==> config.mk <==
export PLATFORM = ihp-sg13g2
export DESIGN_NAME = spart_driver_flat
export DESIGN_NICKNAME = d
export VERILOG_FILES = /design/src/rtl/spart_pkg.sv /design/src/rtl/spart_driver_if.sv /design/src/rtl/spart_cfg_sync.sv /design/src/rtl/spart_driver.sv /design/src/flat_wrapper.sv
export SDC_FILE = /design/constraint.sdc
export NUM_CORES = 1
export LEC_CHECK = 0
export BUFFER_PORTS_ARGS = -buffer_cell sg13g2_buf_2
export CORE_ASPECT_RATIO = 1.2
export CORE_MARGIN = 30
export CORE_UTILIZATION = 35
export DETAILED_ROUTE_END_ITERATION = 10
export PLACE_DENSITY = 0.55
export SLEW_MARGIN = 20
export SYNTH_ARGS = -nofsm -noshare
export SYNTH_HDL_FRONTEND = slang
export SYNTH_SLANG_ARGS = --single-unit
==> constraint.sdc <==
create_clock -name clk -period 1.1 [get_ports clk]
set_clock_uncertainty 0.05 [all_clocks]
set_input_delay 0.11 -clock clk [delete_from_list [all_inputs] [get_ports clk]]
set_output_delay 0.11 -clock clk [all_outputs]
set_load 0.005 [all_outputs]
==> src/rtl/spart_pkg.sv <==
// Shared types and constants for the SPART processor-side driver.
// Holds the bus address enum, FSM states and baud divisor table.
package spart_pkg;

  typedef enum logic [1:0] {
    ADDR_BUF  = 2'b00,
    ADDR_STAT = 2'b01,
    ADDR_DBL  = 2'b10,
    ADDR_DBH  = 2'b11
  } ioaddr_e;

  typedef enum logic [2:0] {
    CFG_LO,
    CFG_HI,
    WAIT_RDA,
    READ,
    WAIT_TBR,
    WRITE
  } state_e;

  // Clocks per bit, indexed by br_cfg (entry 0 is rightmost).
  localparam logic [3:0][15:0] DIVISOR = {
    16'd81,
    16'd163,
    16'd326,
    16'd651
  };

  // ASCII 'a'..'z' folded to upper case; all else passes through.
  function automatic logic [7:0] upcase(
    input logic [7:0] b
  );
    if (b >= 8'h61 && b <= 8'h7A) begin
      return b - 8'h20;
    end
    return b;
  endfunction

endpackage

==> src/rtl/spart_driver_if.sv <==
// SPART bus between the driver (master) and the transceiver (slave).
// master: drives iocs/iorw/ioaddr/data_out, reads rda/tbr/data_in.
interface spart_driver_if;

  logic       rda;
  logic       tbr;
  logic [7:0] data_in;
  logic       iocs;
  logic       iorw;
  logic [1:0] ioaddr;
  logic [7:0] data_out;

  modport master (
    input  rda,
    input  tbr,
    input  data_in,
    output iocs,
    output iorw,
    output ioaddr,
    output data_out
  );

  modport slave (
    output rda,
    output tbr,
    output data_in,
    input  iocs,
    input  iorw,
    input  ioaddr,
    input  data_out
  );

endinterface

==> src/rtl/spart_cfg_sync.sv <==
// Multi-flop synchronizer for the asynchronous br_cfg switches.
// Ports: clk, rst_n, br_cfg_i (async), cfg_cur_i (latched config),
// cfg_sync_o (synchronized value), chg_o (sync value != cfg_cur_i).
module spart_cfg_sync #(
  parameter int SYNC_STAGES = 2
) (
  input  logic       clk,
  input  logic       rst_n,
  input  logic [1:0] br_cfg_i,
  input  logic [1:0] cfg_cur_i,
  output logic [1:0] cfg_sync_o,
  output logic       chg_o
);

  logic [SYNC_STAGES-1:0][1:0] sync_q;

  always_ff @(posedge clk) begin
    if (!rst_n) begin
      sync_q <= '0;
    end else begin
      sync_q[0] <= br_cfg_i;
      for (int i = 1; i < SYNC_STAGES; i++) begin
        sync_q[i] <= sync_q[i-1];
      end
    end
  end

  assign cfg_sync_o = sync_q[SYNC_STAGES-1];
  assign chg_o      = (sync_q[SYNC_STAGES-1] != cfg_cur_i);

endmodule

==> src/rtl/spart_driver.sv <==
// Processor-side SPART sequencer: programs the baud divisor from
// br_cfg after reset, then echoes every received byte back.
// Ports: clk, rst_n (sync, active low), br_cfg (async switches),
// bus (spart_driver_if.master: rda/tbr/data_in in,
// iocs/iorw/ioaddr/data_out out), cfg_done, rx_count.
// Optional: define SPART_DRV_UPCASE_EN to upper-case echoed a..z.
module spart_driver
  import spart_pkg::*;
#(
  parameter int SYNC_STAGES = 2
) (
  input  logic                 clk,
  input  logic                 rst_n,
  input  logic [1:0]           br_cfg,
  spart_driver_if.master       bus,
  output logic                 cfg_done,
  output logic [7:0]           rx_count
);

  state_e     state_q, state_d;
  logic [1:0] cfg_cur_q, cfg_cur_d;
  logic [7:0] hold_q, hold_d;
  logic       iocs_q, iocs_d;
  logic       iorw_q, iorw_d;
  ioaddr_e    ioaddr_q, ioaddr_d;
  logic [7:0] dout_q, dout_d;
  logic       done_q, done_d;
  logic [7:0] cnt_q, cnt_d;

  logic [1:0] cfg_sync;
  logic       cfg_chg;

  spart_cfg_sync #(
    .SYNC_STAGES (SYNC_STAGES)
  ) u_sync (
    .clk        (clk),
    .rst_n      (rst_n),
    .br_cfg_i   (br_cfg),
    .cfg_cur_i  (cfg_cur_q),
    .cfg_sync_o (cfg_sync),
    .chg_o      (cfg_chg)
  );

  // Outputs are registered. Divisor bytes go out on the edge that
  // leaves CFG_LO/CFG_HI, so reset can park in CFG_LO with the bus
  // idle. Read/write pulses are raised on the edge entering
  // READ/WRITE, so iocs is high exactly while in those states.
  always_comb begin
    state_d   = state_q;
    cfg_cur_d = cfg_cur_q;
    hold_d    = hold_q;
    iocs_d    = 1'b0;
    iorw_d    = 1'b1;
    ioaddr_d  = ADDR_BUF;
    dout_d    = dout_q;
    done_d    = done_q;
    cnt_d     = cnt_q;
    unique case (state_q)
      CFG_LO: begin
        cfg_cur_d = cfg_sync;
        iocs_d    = 1'b1;
        iorw_d    = 1'b0;
        ioaddr_d  = ADDR_DBL;
        dout_d    = DIVISOR[cfg_sync][7:0];
        state_d   = CFG_HI;
      end
      CFG_HI: begin
        iocs_d   = 1'b1;
        iorw_d   = 1'b0;
        ioaddr_d = ADDR_DBH;
        dout_d   = DIVISOR[cfg_cur_q][15:8];
        state_d  = WAIT_RDA;
      end
      WAIT_RDA: begin
        // A switch change beats a pending byte; the
        // byte stays in the SPART until we come back.
        if (cfg_chg) begin
          done_d  = 1'b0;
          state_d = CFG_LO;
        end else begin
          done_d = 1'b1;
          if (bus.rda) begin
            iocs_d   = 1'b1;
            iorw_d   = 1'b1;
            ioaddr_d = ADDR_BUF;
            state_d  = READ;
          end
        end
      end
      READ: begin
        hold_d  = bus.data_in;
        state_d = WAIT_TBR;
      end
      WAIT_TBR: begin
        if (bus.tbr) begin
          iocs_d   = 1'b1;
          iorw_d   = 1'b0;
          ioaddr_d = ADDR_BUF;
`ifdef SPART_DRV_UPCASE_EN
          dout_d   = upcase(hold_q);
`else
          dout_d   = hold_q;
`endif
          cnt_d    = cnt_q + 8'd1;
          state_d  = WRITE;
        end
      end
      WRITE: begin
        state_d = WAIT_RDA;
      end
      default: begin
        state_d = CFG_LO;
      end
    endcase
  end

  always_ff @(posedge clk) begin
    if (!rst_n) begin
      state_q   <= CFG_LO;
      cfg_cur_q <= 2'b00;
      hold_q    <= 8'h00;
      iocs_q    <= 1'b0;
      iorw_q    <= 1'b1;
      ioaddr_q  <= ADDR_BUF;
      dout_q    <= 8'h00;
      done_q    <= 1'b0;
      cnt_q     <= 8'h00;
    end else begin
      state_q   <= state_d;
      cfg_cur_q <= cfg_cur_d;
      hold_q    <= hold_d;
      iocs_q    <= iocs_d;
      iorw_q    <= iorw_d;
      ioaddr_q  <= ioaddr_d;
      dout_q    <= dout_d;
      done_q    <= done_d;
      cnt_q     <= cnt_d;
    end
  end

  assign bus.iocs     = iocs_q;
  assign bus.iorw     = iorw_q;
  assign bus.ioaddr   = ioaddr_q;
  assign bus.data_out = dout_q;
  assign cfg_done     = done_q;
  assign rx_count     = cnt_q;

endmodule
==> src/flat_wrapper.sv <==
// flat-port wrapper written by rule: the top's interface ports become plain ports
module spart_driver_flat import spart_pkg::*;
#(
  parameter int SYNC_STAGES = 2
)
  (clk, rst_n, br_cfg, cfg_done, rx_count, bus_rda, bus_tbr, bus_data_in, bus_iocs, bus_iorw, bus_ioaddr, bus_data_out);
  spart_driver_if bus_i ();
  input  logic clk;
  input  logic rst_n;
  input  logic [1:0] br_cfg;
  output logic cfg_done;
  output logic [7:0] rx_count;
  input wire logic [$bits(bus_i.rda)-1:0] bus_rda;
  input wire logic [$bits(bus_i.tbr)-1:0] bus_tbr;
  input wire logic [$bits(bus_i.data_in)-1:0] bus_data_in;
  output wire logic [$bits(bus_i.iocs)-1:0] bus_iocs;
  output wire logic [$bits(bus_i.iorw)-1:0] bus_iorw;
  output wire logic [$bits(bus_i.ioaddr)-1:0] bus_ioaddr;
  output wire logic [$bits(bus_i.data_out)-1:0] bus_data_out;
  assign bus_i.rda = bus_rda;
  assign bus_i.tbr = bus_tbr;
  assign bus_i.data_in = bus_data_in;
  assign bus_iocs = bus_i.iocs;
  assign bus_iorw = bus_i.iorw;
  assign bus_ioaddr = bus_i.ioaddr;
  assign bus_data_out = bus_i.data_out;
  spart_driver #(.SYNC_STAGES(SYNC_STAGES)) u_core (.clk(clk), .rst_n(rst_n), .br_cfg(br_cfg), .bus(bus_i), .cfg_done(cfg_done), .rx_count(rx_count));
endmodule
* Word-level counts from Yosys, hierarchy flattened
Cells that the tools add are included.
** Word-level totals
- Register bits after elaboration :: 38
- Bits of input ports :: 14
- Output and inout bits :: 21
- Word-level logic and storage cells :: 47
** Operators by class
- Add/subtract/negate cells :: 1
- Order comparisons :: 2
- Equality and inequality tests :: 8
- Mux-type cells :: 18
- Reductions and logical operators :: 7
** Operators with widths (count)
- binary-select mux 16 bit (select 2 bit) :: 2
- case mux 8 bit (3 select lines) :: 1
- two-way mux 16 bit :: 1
- two-way mux 8 bit :: 2
- case mux 3 bit (5 select lines) :: 1
- two-way mux 3 bit :: 3
- adder 8 x 1 -> 8 bit, second input constant :: 1
- equality test 3 x 2 -> 1 bit, second input constant :: 2
- equality test 3 bit, second input constant :: 2
- less-than comparator 2 x 3 -> 1 bit, second input constant :: 2
- AND reduction 2 bit :: 3
- two-way mux 1 bit :: 5
- case mux 2 bit (2 select lines) :: 1
- OR reduction 2 bit :: 2
- equality test 3 x 1 -> 1 bit, second input constant :: 1
- logical NOT 3 bit :: 1
- inequality test 3 x 2 -> 1 bit, second input constant :: 1
- case mux 1 bit (3 select lines) :: 1
- nonzero test 3 bit :: 1
- inequality test 2 bit :: 1
- inequality test 2 bit, second input constant :: 1
- case mux 1 bit (2 select lines) :: 1

* Longest topological paths before layout
Gate-level depths: netlist of run 1.
- Depth after elaboration :: 3
- Gate-level depth with buffers :: 5
- Gate-level depth less buffers :: 4

* Hierarchy
Synthesis of run 1 repeated with hierarchy kept, for this count alone.
** Unflattened totals
- Cells, all modules :: 183
- Area total of the unflattened synthesis :: 3305.7 sq um
** Modules (own cells, without submodules)
- spart_driver :: times used 1, cells an instance 169, area each 3015.4 sq um, seq. area each 1665.6 sq um
- spart_cfg_sync :: times used 1, cells an instance 14, area each 290.3 sq um, seq. area each 196.0 sq um

* Worst setup path before layout of run 1
OpenSTA, ideal clock, no wires.
- Path type :: reg2reg
- Start point :: register u_core.cnt_q[1] (netlist: u_core.rx_count[1])
- End point :: register u_core.cnt_q[6] (netlist: u_core.rx_count[6])
- Library setup time :: 0.124 ns
- Arrival time :: 0.732 ns
- Setup slack :: 0.194 ns
- Stages on the path, launching flop included :: 5
- Path buffers :: 0
- Period minus slack after synthesis :: 0.906 ns
- Cell sequence :: dfrbpq_1 > nand4_1 > nor4_1 > xnor2_1 > nor2_1
** Between the ends
- Longest elaborated chain between the ends :: 1
** Ends and longest elaborated chain
- start: declaration :: RTL line spart_driver.sv:28 : logic [7:0] cnt_q, cnt_d;
- start signal: assignment :: RTL line spart_driver.sv:137 : cnt_q <= cnt_d;
- adder 8 x 1 -> 8 bit :: RTL line spart_driver.sv:104 : cnt_d = cnt_q + 8'd1;
Every way passes these cells.
A chain may end at the register's enable or synchronous reset.

* Worst setup path in the final report of run 1
- Start point :: register u_core.state_q[2]
- End point :: register u_core.hold_q[4]
** Between the ends
- Longest elaborated chain between the ends :: 1
** Ends and longest elaborated chain
- start: declaration :: RTL line spart_driver.sv:20 : state_e state_q, state_d;
- start signal: assignment :: RTL line spart_driver.sv:129 : state_q <= state_d;
- equality test 3 x 2 -> 1 bit :: RTL line spart_driver.sv:58 : unique case (state_q)
- end signal: assignment :: RTL line spart_driver.sv:131 : hold_q <= hold_d;
- end: declaration :: RTL line spart_driver.sv:22 : logic [7:0] hold_q, hold_d;
Every way passes these cells.

==> results of run 1 <==
[cell type report]
type | count | area (sq um)
clock buffers | 9 | 131
clock inverters | 2 | 10.9
fillers | 568 | 4850
inverters | 7 | 38.1
multi-input cells | 126 | 1280
flip-flops and latches | 38 | 1860
tie cells | 38 | 276
repair buffers | 58 | 512
[cells in the final DEF, fill, tap and decap left out]
master and n:
a21o_1 3, a21oi_1 12, a21oi_2 1, a221oi_1 3
a22oi_1 2, and2_1 15, buf_1 16, buf_2 40
buf_4 9, dfrbpq_1 38, dlygate4sd3_1 2, inv_1 9
mux2_1 8, nand2_1 10, nand2b_1 3, nand2b_2 1
nand3_1 3, nand3b_1 2, nand4_1 1, nor2_1 19
nor2b_1 1, nor3_1 4, nor4_1 3, o21ai_1 18
or2_1 5, or4_1 1, tiehi 38, xnor2_1 9
xor2_1 2
[cells by family (layout without fill, tap and decap cells)]
kind of cell              after synthesis  after routing
other                                   1             38
DFF                                    38             38
buffers and inverters                  16             76
and+or+nand+nor                        68             68
xor gates and xnor gates               11             11
AOI/OAI and AO/OA                      39             39
muxes                                   8              8
[layer usage]
metal | vias up | track usage | routed length, um
Metal5 | - | 0 | 32
Metal4 | 3 | 0 | 66
Metal3 | 20 | 0.0571 | 2690
Metal2 | 598 | 0.0913 | 3470
Metal1 | 798 | - | -
[stage by stage]
step           power, mW  utilization  worst slack (ns)  cells  area (sq um)
3_3_place_gp        2.32        0.436            0.0192    262          3910
2_1_floorplan       2.20            -             0.194    218          3540
3_5_place_dp        2.32        0.436           0.00844    262          3910
4_1_cts             2.94        0.455           0.00180    275          4080
5_1_grt             3.03        0.459           0.00177    278          4110
6_report            2.92        0.459            0.0717    278          4110
[registers in the layout, indices dropped and copies added, names as in the netlist]
register	flops
u_core.u_sync.cfg_sync_o	2
u_core.u_sync.sync_q	2
u_core.hold_q	8
u_core.cfg_done	1
u_core.state_q	3
u_core.bus.data_out	8
u_core.bus.iocs	1
u_core.rx_count	8
u_core.bus.ioaddr	2
u_core.cfg_cur_q	2
u_core.bus.iorw	1
[worst min-delay path: stages]
cell     delay (ns)
buf_2          0.06
inv_1          0.03
or2_1          0.08
a21oi_1        0.05
[path summary, 6_finish.rpt]
| check | start | endpoint | slack [ns] |
|---|---|---|---|
| setup reg to reg | u_core.state_q[2] | u_core.hold_q[4] | 0.07 |
| setup / recovery | u_core.state_q[2] | u_core.hold_q[4] | 0.07 |
| hold reg to reg | u_core.u_sync.sync_q[1] | u_core.u_sync.cfg_sync_o[1] | 0.21 |
| hold / removal | bus_rda | u_core.state_q[0] | 0.08 |
[power by group]
| part | total [mW] | switching, mW | internal, mW |
|---|---|---|---|
| Sequential | 2.00 | 0.0304 | 1.97 |
| Clock | 0.616 | 0.311 | 0.305 |
| Combinational | 0.303 | 0.166 | 0.136 |
[timing repair]
| item | in CTS | in global routing |
|---|---|---|
| hold endpoints to repair | 2 | 0 |
| resized for setup | 0 | 3 |
| setup buffers | 0 | 3 |
| hold buffers | 2 | 0 |
| setup endpoints to repair | 0 | 9 |
==> flow_metrics.py, run 1 <==
metrics = {
    "clock_tree": {
        "clk_latency_ns": 0.23,
        "clock_sinks": 38,
        "cts_buffer_depth": 2,
        "numCtsBuffers": 9,
        "ctsRootBufferMaster": "buf_4",
        "cts_tree": "done",
        "path_clk_slew_ns": 0.04,
        "htree_num_levels": 3,
    },
    "critical_path": {
        "r2r_cells": 5,
        "crit_family": "simple AND/OR/NAND/NOR gates",
        "critPathRequiredTime_ns": 1.17,
        "cp_max_fo": 8,
        "start_kind": "flop",
        "endpoint_kind": "flop",
        "slowest_stage": "dfrbpq_1",
        "max_stage_delay_ns": 0.21,
        "worstPathCellList": "nand2b_1, or2_1, buf_2, mux2_1, and2_1",
        "path_buf_inv": 1,
        "crit_type": "flop to flop",
        "path_depth": 5,
        "crit_arrival_ns": 1.09,
    },
    "synthesis": {
        "synth_cells": 181,
        "ys_seq_area_frac": 0.569,
        "synth_cell_types": 27,
        "syn_area_sq_mm": 0.00327,
        "ys_ff_latch": 38,
        "synth_xor_area_frac": 0.0488,
        "yosys.area_share.simple": 0.179,
        "syn_avg_cell_area_sq_um": 18.1,
        "synth.mux.area_fraction": 0.0444,
        "synth_area_leaders": "dfrbpq_1 57%, o21ai_1 5.0%, mux2_1 4.4%",
        "post-synth-top-count-cell": "dfrbpq_1",
        "ys.flop_type": "dfrbpq_1",
        "yosys.area.top_type": "dfrbpq_1",
        "synth_compound_area_frac": 0.119,
        "yosys_warnings": 1,
        "synth_comb_area_leader": "simple AND/OR/NAND/NOR gates",
        "synthTopCellsByCount": "38 x dfrbpq_1, 19 x nor2_1, 18 x o21ai_1, 15 x and2_1, 12 x a21oi_1",
        "synth_top_area_share": 0.569,
    },
    "sta": {
        "rsz0062_at_grt": "false",
        "finalMaxSlewViolations": 0,
        "period_share": 0.935,
        "setup_violations": 0,
        "setup_tns_ns": 0,
        "fanout_violations": 0,
        "worst_slew_pin_slew_ns": 0.189,
        "relSlewSlack": 0.925,
        "whs_ns": 0.0837,
        "period_needed_ns": 1.03,
        "fmax_mhz": 973,
        "hold_viol_final": 0,
    },
    "drt": {
        "wire_per_inst_um": 22.5,
        "drtIter0Drc": 23,
        "via_per_inst": 5.10,
        "antenna_left": 0,
        "drc_errors": 0,
        "drt_first_pass_iters": 4,
        "route.vias.total": 1419,
        "drt_wl_total_um": 6260,
    },
    "run": {
        "cap_violations": 0,
    },
    "floorplanning": {
        "num_tap_cells": 0,
        "placement_rows": 27,
        "die_area_sq_mm": 0.0246,
        "fp.coreArea_sq_mm": 0.00896,
        "io_pins": 35,
        "start_util": 0.365,
        "die-width_um": 148,
        "die_h_um": 166,
    },
    "power": {
        "ir_drop_uv": 4860,
        "powerDensity_mw_per_mm2": 709,
        "power_leakage_nw": 314,
    },
    "placed_design": {
        "numPortBuffers": 34,
        "dp_hpwl_um": 4960,
        "gp_congestion": 0.489,
    },
    "status": {
        "status": "finished, final reports clean",
    },
    "grt": {
        "grt_max_degree": 9,
        "grt_overflow": 0,
        "grtUsageTotal": 0.0363,
        "first_global_vias": 1549,
        "grt_pass1_wl_um": 9790,
        "antenna_found_initial": 0,
    },
    "worst_hold_path": {
        "min_path_type": "primary input to flop",
        "min_path_cells": 4,
    },
    "finish": {
        "nNetsFinal": 292,
        "area_growth_pct": 25.7,
        "drive_gt1_frac": 0.183,
        "n_antenna_cell": 0,
    },
}
No activity file was read; power rests on OpenSTA's default activity.
==> inputs of run 2 (changes only) <==
--- a/config.mk
+++ b/config.mk
@@ -7,7 +7,7 @@
 export LEC_CHECK = 0
 export BUFFER_PORTS_ARGS = -buffer_cell sg13g2_buf_2
 export CORE_ASPECT_RATIO = 1.2
-export CORE_MARGIN = 30
+export CORE_MARGIN = 22
 export CORE_UTILIZATION = 35
 export DETAILED_ROUTE_END_ITERATION = 10
 export PLACE_DENSITY = 0.55
==> flow_metrics.py, run 2 (synthesis results as in run 1) <==
metrics = {
    "power": {
        "p_comb_frac": 0.103,
        "pwr-share-clk": 0.209,
        "p_sw_mw": 0.494,
        "powerDensity_mw_per_mm2": 706,
        "intPower_mw": 2.41,
        "p_seq_frac": 0.688,
        "power_leakage_nw": 315,
        "ir_drop_uv": 6070,
        "switching_share": 0.170,
    },
    "clock_tree": {
        "cts_tree": "done",
        "clk_latency_ns": 0.22,
        "htree_num_levels": 3,
        "ctsRootBufferMaster": "buf_4",
        "numCtsBuffers": 9,
        "clock_sinks": 38,
        "cts_buffer_depth": 2,
        "path_clk_slew_ns": 0.04,
    },
    "drt": {
        "drt_wl_total_um": 5840,
        "drc_errors": 0,
        "wire_per_inst_um": 21.0,
        "drtIter0Drc": 39,
        "drt_first_pass_iters": 4,
        "route.vias.total": 1413,
        "via_per_inst": 5.08,
        "antenna_left": 0,
    },
    "sta": {
        "whs_ns": 0.0917,
        "period_needed_ns": 1.01,
        "fin_ws_ns": 0.0874,
        "period_share": 0.921,
        "relSlewSlack": 0.920,
        "rsz0062_at_grt": "false",
        "setup_tns_ns": 0,
        "fmax_mhz": 988,
        "fanout_violations": 0,
        "hold_viol_final": 0,
        "worst_slew_pin_slew_ns": 0.200,
        "finalMaxSlewViolations": 0,
        "setup_violations": 0,
    },
    "finish": {
        "nNetsFinal": 292,
        "n_fill_cell": 572,
        "layout_commonest_cell": "buf_2",
        "layout_common_cells": "40 x buf_2, 38 x dfrbpq_1, 38 x tiehi",
        "n_antenna_cell": 0,
        "area_growth_pct": 25.6,
        "area.sequential_sq_mm": 0.00186,
        "multi_input_area_sq_mm": 0.00128,
        "final_cell_area_sq_mm": 0.00411,
        "drive_gt1_frac": 0.180,
    },
    "critical_path": {
        "start_kind": "flop",
        "r2r_start": "u_core.state_q[2]",
        "crit_arrival_ns": 1.07,
        "crit_type": "flop to flop",
        "cp_max_fo": 7,
        "critPathRequiredTime_ns": 1.15,
        "startpoint": "u_core.state_q[2]",
        "endpoint_kind": "flop",
    },
    "floorplanning": {
        "die_h_um": 150,
        "placement_rows": 27,
        "start_util": 0.365,
        "io_pins": 35,
        "die-width_um": 132,
        "fp.coreArea_sq_mm": 0.00896,
        "num_tap_cells": 0,
        "die_area_sq_mm": 0.0198,
    },
    "grt": {
        "antenna_found_initial": 0,
        "grtUsageTotal": 0.0433,
        "first_global_vias": 1522,
        "grt_max_degree": 9,
        "grt_overflow": 0,
        "grt_pass1_wl_um": 9070,
    },
    "run": {
        "cap_violations": 0,
    },
    "placed_design": {
        "place_area_sq_mm": 0.00392,
        "numPortBuffers": 34,
        "gp_congestion": 0.494,
        "detailedPlace.worstSlack_ns": 0.0432,
        "dp_hpwl_um": 4630,
    },
    "worst_hold_path": {
        "holdCritStartpoint": "bus_tbr",
        "min_path_type": "primary input to flop",
    },
    "status": {
        "status": "finished, final reports clean",
    },
}
==> run 2: changes by cell type in the layout (fill, tap and decap cells not counted) <==
cell / change
nand2b_1: +1
nand2b_2: -1
==> run 2: per-stage QoR <==
| step | cells | power [mW] | util |
|---|---|---|---|
| after floorplan | 218 | 2.20 | - |
| after global placement | 263 | 2.32 | 0.437 |
| after detailed placement | 263 | 2.32 | 0.437 |
| after CTS | 276 | 2.93 | 0.456 |
| after global routing | 278 | 3.01 | 0.458 |
| final | 278 | 2.90 | 0.458 |
==> run 2: routing by layer <==
layer   wire length (um)  GRT usage  up-vias
Metal1                 -          -      797
Metal2              3190      0.113      604
Metal3              2600     0.0667       12
Metal4                48          0        0
Metal5                 0          0        -
==> run 2: path summary, 6_finish.rpt <==
check	slack, ns	endpoint	cells after the start
max	0.09	u_core.bus.data_out[1]	5
min	0.09	u_core.state_q[0]	3
max reg2reg	0.09	u_core.bus.data_out[1]	5
min reg2reg	0.21	u_core.u_sync.cfg_sync_o[1]	1
==> run 2: repair_timing <==
item | CTS | global route
setup buffers | 0 | 2
setup endpoints to repair | 0 | 9
gates resized for setup | 0 | 1
hold buffers | 2 | 0
hold endpoints to repair | 2 | 0
==> run 2: layout make-up <==
class,count,area share
flip-flops and latches,38,0.453
multi-input cells,126,0.311
inverters,7,0.00928
clock inverters,2,0.00265
tie cells,38,0.0671
clock buffers,9,0.0318
repair buffers,58,0.125
==> run 2: power by group through the flow <==
| stage | Clock, mW | Combinational [mW] | Sequential, mW |
|---|---|---|---|
| global placement | 0 | 0.298 | 2.02 |
| global route | 0.676 | 0.337 | 2.00 |
| CTS | 0.626 | 0.303 | 2.00 |
| finish | 0.605 | 0.300 | 2.00 |
| floorplan | 0 | 0.186 | 2.01 |
| detailed placement | 0 | 0.298 | 2.02 |
==> run 2: worst max-delay path: stages, from the launching register on <==
cell and delay [ns]:
dfrbpq_1 0.22, buf_1 0.16, buf_2 0.15, a21oi_2 0.14
o21ai_1 0.13, a21oi_1 0.05
